`src/rtl/pc_fetch_pkg.sv`:
```
// Shared definitions for the fetch unit: reset vector, FSM encoding and the
// active-low Jump convention. Imported by pc_fetch and npc_calc.
package pc_fetch_pkg;

    localparam logic [31:0] RESET_PC      = 32'h0000_3000;
    localparam logic        JUMP_ASSERTED = 1'b0;

    typedef enum logic [1:0] {
        ST_IDLE  = 2'd0,
        ST_FETCH = 2'd1,
        ST_ISSUE = 2'd2
    } fetch_state_e;

    // Word offset of a branch: sign-extended immediate scaled to bytes.
    function automatic logic [31:0] branchOffset(input logic [15:0] imm);
        return {{14{imm[15]}}, imm, 2'b00};
    endfunction

endpackage

```
`src/rtl/npc_calc.sv`:
```
// Combinational next-PC arithmetic: PC+4 and the redirect target selected by
// Jump-over-Branch priority. All sums wrap modulo 2^32.
module npc_calc
    import pc_fetch_pkg::*;
(
    input  logic [31:0] pc_i,
    input  logic        branch_i,
    input  logic        jumpN_i,
    input  logic        zero_i,
    input  logic [15:0] imm16_i,
    input  logic [25:0] target26_i,
    output logic [31:0] pcPlus4_o,
    output logic [31:0] target_o,
    output logic        redirect_o
);

    always_comb begin
        pcPlus4_o  = pc_i + 32'd4;
        target_o   = pcPlus4_o;
        redirect_o = 1'b0;
        if (jumpN_i == JUMP_ASSERTED) begin
            target_o   = {pcPlus4_o[31:28], target26_i, 2'b00};
            redirect_o = 1'b1;
        end else if (branch_i && zero_i) begin
            target_o   = pcPlus4_o + branchOffset(imm16_i);
            redirect_o = 1'b1;
        end
    end

endmodule

```
`src/rtl/pc_fetch.sv`:
```
// Instruction fetch unit: IDLE -> FETCH -> ISSUE -> FETCH with an imem
// request/ack handshake. Define PC_FETCH_DELAY_SLOT_EN for branch delay slots.
module pc_fetch
    import pc_fetch_pkg::*;
(
    input  logic        clk,
    input  logic        reset,
    input  logic        Branch,
    input  logic        Jump,
    input  logic        Zero,
    input  logic [15:0] Imm16,
    input  logic [25:0] Target26,
    input  logic        Stall,
    output logic        imem_req,
    output logic [31:0] imem_addr,
    input  logic        imem_ack,
    input  logic [31:0] imem_rdata,
    output logic [31:0] Instr,
    output logic        InstrValid,
    output logic [31:0] PC,
    output logic [31:0] LinkAddr,
    output logic [31:0] RetireCnt
);

    fetch_state_e state_q, state_d;
    logic [31:0]  pc_q, pc_d;
    logic [31:0]  instr_q, instr_d;
    logic [31:0]  retireCnt_q, retireCnt_d;
    logic [31:0]  pcPlus4;
    logic [31:0]  redirectTarget;
    logic         redirect;
    logic         issueFire;

    npc_calc uNpcCalc (
        .pc_i       (pc_q),
        .branch_i   (Branch),
        .jumpN_i    (Jump),
        .zero_i     (Zero),
        .imm16_i    (Imm16),
        .target26_i (Target26),
        .pcPlus4_o  (pcPlus4),
        .target_o   (redirectTarget),
        .redirect_o (redirect)
    );

    assign issueFire = (state_q == ST_ISSUE) && !Stall;

    always_ff @(posedge clk) begin
        if (reset) state_q <= ST_IDLE;
        else       state_q <= state_d;
    end

    always_comb begin
        state_d = state_q;
        unique case (state_q)
            ST_IDLE:  state_d = ST_FETCH;
            ST_FETCH: if (imem_ack) state_d = ST_ISSUE;
            ST_ISSUE: if (!Stall)   state_d = ST_FETCH;
            default:  state_d = ST_IDLE;
        endcase
    end

    always_comb begin
        imem_req   = 1'b0;
        InstrValid = 1'b0;
        unique case (state_q)
            ST_FETCH: imem_req   = 1'b1;
            ST_ISSUE: InstrValid = 1'b1;
            default:  ;
        endcase
    end

    always_comb begin
        instr_d     = instr_q;
        retireCnt_d = retireCnt_q;
        if (state_q == ST_FETCH && imem_ack) instr_d = imem_rdata;
        if (issueFire) retireCnt_d = retireCnt_q + 32'd1;
    end

`ifdef PC_FETCH_DELAY_SLOT_EN
    logic        pendValid_q, pendValid_d;
    logic [31:0] pendTarget_q, pendTarget_d;

    // A taken redirect parks its target while the delay slot is fetched;
    // whatever the delay-slot instruction requests is dropped.
    always_comb begin
        pc_d         = pc_q;
        pendValid_d  = pendValid_q;
        pendTarget_d = pendTarget_q;
        if (issueFire) begin
            if (pendValid_q) begin
                pc_d        = pendTarget_q;
                pendValid_d = 1'b0;
            end else if (redirect) begin
                pc_d         = pcPlus4;
                pendValid_d  = 1'b1;
                pendTarget_d = redirectTarget;
            end else begin
                pc_d = pcPlus4;
            end
        end
    end

    always_ff @(posedge clk) begin
        if (reset) begin
            pendValid_q  <= 1'b0;
            pendTarget_q <= '0;
        end else begin
            pendValid_q  <= pendValid_d;
            pendTarget_q <= pendTarget_d;
        end
    end

    assign LinkAddr = pcPlus4 + 32'd4;
`else
    always_comb begin
        pc_d = pc_q;
        if (issueFire) pc_d = redirect ? redirectTarget : pcPlus4;
    end

    assign LinkAddr = pcPlus4;
`endif

    always_ff @(posedge clk) begin
        if (reset) begin
            pc_q        <= RESET_PC;
            instr_q     <= '0;
            retireCnt_q <= '0;
        end else begin
            pc_q        <= pc_d;
            instr_q     <= instr_d;
            retireCnt_q <= retireCnt_d;
        end
    end

    assign imem_addr = pc_q;
    assign PC        = pc_q;
    assign Instr     = instr_q;
    assign RetireCnt = retireCnt_q;

endmodule

```
`config.mk`:
```
export PLATFORM = ihp-sg13g2
export DESIGN_NAME = pc_fetch
export DESIGN_NICKNAME = d
export VERILOG_FILES = /design/src/rtl/pc_fetch_pkg.sv /design/src/rtl/npc_calc.sv /design/src/rtl/pc_fetch.sv
export SDC_FILE = /design/constraint.sdc
export NUM_CORES = 1
export LEC_CHECK = 0
export BUFFER_PORTS_ARGS = -buffer_cell sg13g2_buf_2
export CAP_MARGIN = 20
export CORE_MARGIN = 18
export CORE_UTILIZATION = 50
export DETAILED_ROUTE_END_ITERATION = 12
export PLACE_DENSITY = 0.84
export SYNTH_ARGS = -nofsm -noshare
export SYNTH_HDL_FRONTEND = slang
export SYNTH_SLANG_ARGS = --single-unit
export TNS_END_PERCENT = 100
```
`constraint.sdc`:
```
create_clock -name clk -period 2.2 [get_ports clk]
set_input_delay 0.44 -clock clk [delete_from_list [all_inputs] [get_ports clk]]
set_output_delay 0.44 -clock clk [all_outputs]
set_load 0.05 [all_outputs]
```
# After elaboration in Yosys (flattened, before gate mapping)
# Index checks and enable logic that the tools add are counted.
[word_totals] regBits=98 latchBits=0 wordCells=27 n_memories=0 in_bits=81 rom_bits=0 mem_bits_rw=0
[op_classes] shift=0 n_mux=10 n_addsub=3 n_lt_le_gt_ge=0 multipliers=0 eq_ne=4 div_mod_pow=0 n_reduce_logical=6 n_bitwise=0
[ops] operator="32-bit two-way mux" count=3
[ops] operator="32-bit by 1-bit adder with 32-bit output (second input constant)" count=1
[ops] operator="32-bit by 3-bit adder with 32-bit output (second input constant)" count=1
[ops] operator="32-bit adder" count=1
[ops] operator="2-bit one-hot mux with 3 select lines" count=1
[ops] operator="1-bit two-way mux" count=4
[ops] operator="2-bit two-way mux" count=2
[ops] operator="2-bit != test (second input constant)" count=2
[ops] operator="1-bit logical AND" count=3
[ops] operator="2-bit by 1-bit equality test with 1-bit output (second input constant)" count=1
[ops] operator="2-bit equality test (second input constant)" count=1
[ops] operator="2-bit logical NOT" count=1
[ops] operator="2-bit AND reduction" count=1
[ops] operator="1-bit logical NOT" count=1

# Depth between registers and ports, before layout
[depth] depth_word=5 mapped_depth=17 depth_no_buf=11

# By module
# A second synthesis with hierarchy kept.
[hier_totals] cells_unflattened=1047 area_unflattened_um2=13975.5
[modules_own_cells] module="pc_fetch" cells_each=565 instances=1 area_per_inst_um2=8957.7
[modules_own_cells] module="npc_calc" cells_each=482 instances=1 area_per_inst_um2=5017.8

# Least setup slack after synthesis
# Ideal clock, no wire load.
[synth_timing] kind="register to register" startpoint="register pc_q[8], in the netlist PC[8]" endpoint="register pc_q[29], in the netlist PC[29]" path_slack_ps=-469 arrival_time_ps=2551 path_stages_with_launch=14 synth_period_minus_slack_ps=2669 path_buffers=3 path_cell_list="dfrbpq_1 > buf_4 > nand4_1 > buf_4 > nor4_2 > nand4_1 > nor2_2 > nand3_1 > buf_2 > xnor2_1 > and4_1 > mux2_1 > mux2_1 > mux2_1"
[synth_between] elab_chain_len=5
[synth_lines] element="start: declaration" line_no="pc_fetch.sv:26" text="logic [31:0] pc_q, pc_d;"
[synth_lines] element="start signal: assignment" line_no="pc_fetch.sv:130" text="pc_q <= pc_d;"
[synth_lines] element="32-bit by 3-bit adder with 32-bit output" line_no="npc_calc.sv:18" text="pcPlus4_o = pc_i + 32'd4;"
[synth_lines] element="named net LinkAddr[27]" line_no="pc_fetch.sv:21" text="output logic [31:0] LinkAddr,"
[synth_lines] element="32-bit adder" line_no="npc_calc.sv:25" text="target_o = pcPlus4_o + branchOffset(imm16_i);"
[synth_lines] element="32-bit two-way mux" line_no="npc_calc.sv:24" text="end else if (branch_i && zero_i) begin"
[synth_lines] element="32-bit two-way mux" line_no="npc_calc.sv:21" text="if (jumpN_i == JUMP_ASSERTED) begin"
[synth_lines] element="32-bit two-way mux" line_no="pc_fetch.sv:118" text="if (issueFire) pc_d = redirect ? redirectTarget : pcPlus4;"
# The timed path passes the listed nets, and every way through them passes these cells.
# A chain may end at the register's enable or synchronous reset.

# Worst setup path after layout
[layout_timing] startpoint="register pc_q[8], in the netlist PC[8]" endpoint="output LinkAddr[31]"
[layout_between] elab_chain_len=1
[layout_lines] element="32-bit by 3-bit adder with 32-bit output" line_no="npc_calc.sv:18"
[layout_lines] element="end: declaration" line_no="pc_fetch.sv:21"
# Every way passes these cells.

==> impl_metrics.ini <==
[floorplanning]
num_rows = 44
start_util = 0.509
core_um2 = 28100
die_x_um = 205
design.die.area_um2 = 42100
ios = 243
die_height_um = 205
tap_cells = 0

[pwr]
p_sw_frac = 0.213
pwr-share-comb = 0.144
power.internal_mw = 3.84
power_frac_clock = 0.354
p_per_area_nw_per_um2 = 248
p_sw_mw = 1.04
peakVddDrop_mv = 8.76
p_leak_nw = 659
seqPwrFrac = 0.503

[synthesis]
synth_top_flop_cell = dfrbpq_1
synth_area_leaders = dfrbpq_1, nand2_1, xnor2_1, buf_1, a21oi_1
synthCells = 1091
ys_warn_count = 1
netlist.area_leader.share = 0.328
avgSynthCellArea_um2 = 13.1
ys_types = 37
ys_ff_latch = 96
synth_most_common_cell = nand2_1
synth_area_leader_cell = dfrbpq_1
ys_seq_area_frac = 0.328
synth_common_cells = nand2_1, buf_1, nor2_1
syn_area_um2 = 14300

[timing]
drv_fanout = 1
finalClockSkew_ns = 0.00842
finalHoldViolations = 0
worst_slack_ns = -0.196
setup_viol_count_final = 26
maxSlewHeadroom = 0.814
period_share = 1.09
rsz0062_at_grt = yes
timing_max_transition_violations_final = 0
period_needed_ns = 2.40
hold_ws_ns = 0.298
tightest_slew_ns = 0.467
max_freq_mhz = 417

[placement]
dp_worst_setup_slack_ns = -0.134
place_hpwl_um = 30400
io_buffer_count = 236
routabilityCongestion = 0.590
dp_cells = 1481

[route]
drc = 0
drtIter0Drc = 717
dr_wl_metal4_um = 2560
wl_metal2_um = 19800
first_pass_iters = 5
vias = 9310
viasPerCell = 5.85
routedWlPerCell_um = 25.0
wl_um = 39700
ant_nets = 0
top_layer_used = Metal5
wl_metal3_um = 17300

[global_routing]
grt_usage = 0.119
antenna_found_initial = 0
overflow = 0
grt_max_degree = 17
grt_pass1_vias = 8860
grt_pass1_wl_um = 58800

[clock_network]
ctsHoldBuffers = 0
cts.path.max_buffers = 2
cts.clk_slew.worst_paths_ns = 0.03
htreeDepth = 4
root_buffer = buf_8
cts_buffers = 17
cts_tree = built
clkSinkCount = 96
worst_skew_pair.late_latency_ns = 0.30

[cells_and_area]
syn2layout_area_growth_pct = 37.1
utilization = 0.699
nNetsFinal = 1660
instances_no_fill = 1591
diodes = 0
drive_gt1_frac = 0.233

[worst_setup_path]
path_max_fanout = 3
r2r_start = PC[8]
r2r-end = PC[30]
worstSetupStartpointType = flop
required_ns = 1.76
r2r_cells = 15
r2r_setup_slack_ns = -0.13
crit_arrival_ns = 1.96
criticalPathCategory = reg2out
cp-end-kind = primary output

[hold_path]
min_from = Instr[8]
holdPathStages = 2
hp-class = reg2reg
hold_end = Instr[8]

[run]
drv_cap = 0

[outcome]
violations = fanout limit, setup timing
outcome = complete, but fails checks
-- worst max-delay path by stage --
| stage | slack (ns) | startpoint | endpoint | depth (start not counted) |
|---|---|---|---|---|
| final | -0.20 | PC[8] | LinkAddr[31] | 11 |
| after CTS | -0.16 | PC[8] | LinkAddr[31] | 11 |
| after global routing | -0.31 | PC[6] | LinkAddr[30] | 12 |
| after global placement | -0.06 | Imm16[0] | PC[30] | 14 |
| after detailed placement | -0.13 | Imm16[0] | PC[30] | 14 |
| after floorplan | -0.30 | PC[12] | PC[29] | 13 |
-- critical path, stage by stage (launching register included) --
cell,delay [ns]
dfrbpq_2,0.18
nand4_1,0.20
nor4_2,0.18
buf_2,0.13
nand4_1,0.11
buf_2,0.12
nor2_2,0.07
and3_1,0.13
and3_1,0.14
nand3_1,0.13
xnor2_1,0.14
buf_8,0.12
-- placed cells by master (no fill, tap or decap), types with 4 or more instances in the layout --
cell      synthesis  layout
buf_4            12       6
dfrbpq_1         96      81
nor2_2            5      11
nor2_1          108     102
and4_1           15      14
a21o_1           15      15
a221oi_1         13      13
a22oi_1          15      15
a21oi_1          92      88
tiehi             1      96
or4_1             5       5
nand2_1         150     144
xnor2_1          62      62
xor2_1           26      26
and2_1           23      20
tielo             1       6
nand3_1          51      51
nor3_2            1       5
nor4_2            6      15
a21oi_2           0       4
inv_1            34      33
o21ai_1          45      45
or2_1             8       8
mux2_1           22      22
dfrbpq_2          0      15
buf_16            0      16
buf_2            10     257
and3_1           23      22
buf_1           118     234
nand4_1          16      16
nor2b_1          15      15
or3_1            11      11
nand2b_1         13      13
nand3b_1          6       6
nor4_1           25      16
nand2_2           1       7
nor3_1           43      39
buf_8             1      28
-- state kept, by name, indices dropped and copies added (netlist names) --
register,flops
Instr,32
RetireCnt,32
PC,30
state_q,2
-- power groups by stage --
stage          registers (mW)  clock network, mW  logic (mW)
6_report                 2.45               1.72       0.700
5_1_grt                  2.45               1.83       0.750
4_1_cts                  2.45               1.76       0.666
3_5_place_dp             2.47                  0       0.634
3_3_place_gp             2.47                  0       0.625
2_1_floorplan            2.54                  0       0.365
-- area by class of cell --
cell class	instances	area, um2
fill	1391	8470
multi-input combinational	818	8470
sequential	96	4730
timing repair buffer	510	4650
clock buffer	31	851
tie	102	740
inverter	34	187
-- repair_timing --
action / in CTS / in global routing
endpoints found under the setup margin: 30 / 51
pin swaps: 35 / 53
gates resized for setup: 53 / 63
setup buffers: 35 / 49
-- cells by family (layout without fill, tap and decap cells) --
| kind of cell | count (synthesis) | in the layout | share of synthesized area |
|---|---|---|---|
| multiplexers | 24 | 24 | 0.0332 |
| flip-flops | 96 | 96 | 0.328 |
| buffers and inverters | 175 | 575 | 0.0929 |
| AO/OA/AOI/OAI | 180 | 180 | 0.125 |
| other | 2 | 102 | 0.00101 |
| XOR/XNOR | 88 | 88 | 0.0892 |
| AND/OR/NAND/NOR | 526 | 526 | 0.331 |
-- stage by stage --
step | total power [mW] | area, um2 | TNS, ns
after global placement | 3.10 | 17500 | -0.300
after detailed placement | 3.10 | 17500 | -1.72
final | 4.87 | 19600 | -2.07
after floorplan | 2.90 | 15200 | -1.44
after CTS | 4.87 | 18900 | -0.626
after global routing | 5.03 | 19600 | -6.37
-- metal layers --
layer | vias up | track usage
Metal3 | 444 | 0.188
Metal5 | - | 0
Metal2 | 4233 | 0.293
Metal1 | 4631 | -
Metal4 | 2 | 0.00624
Power figures use the tool's default switching activity.
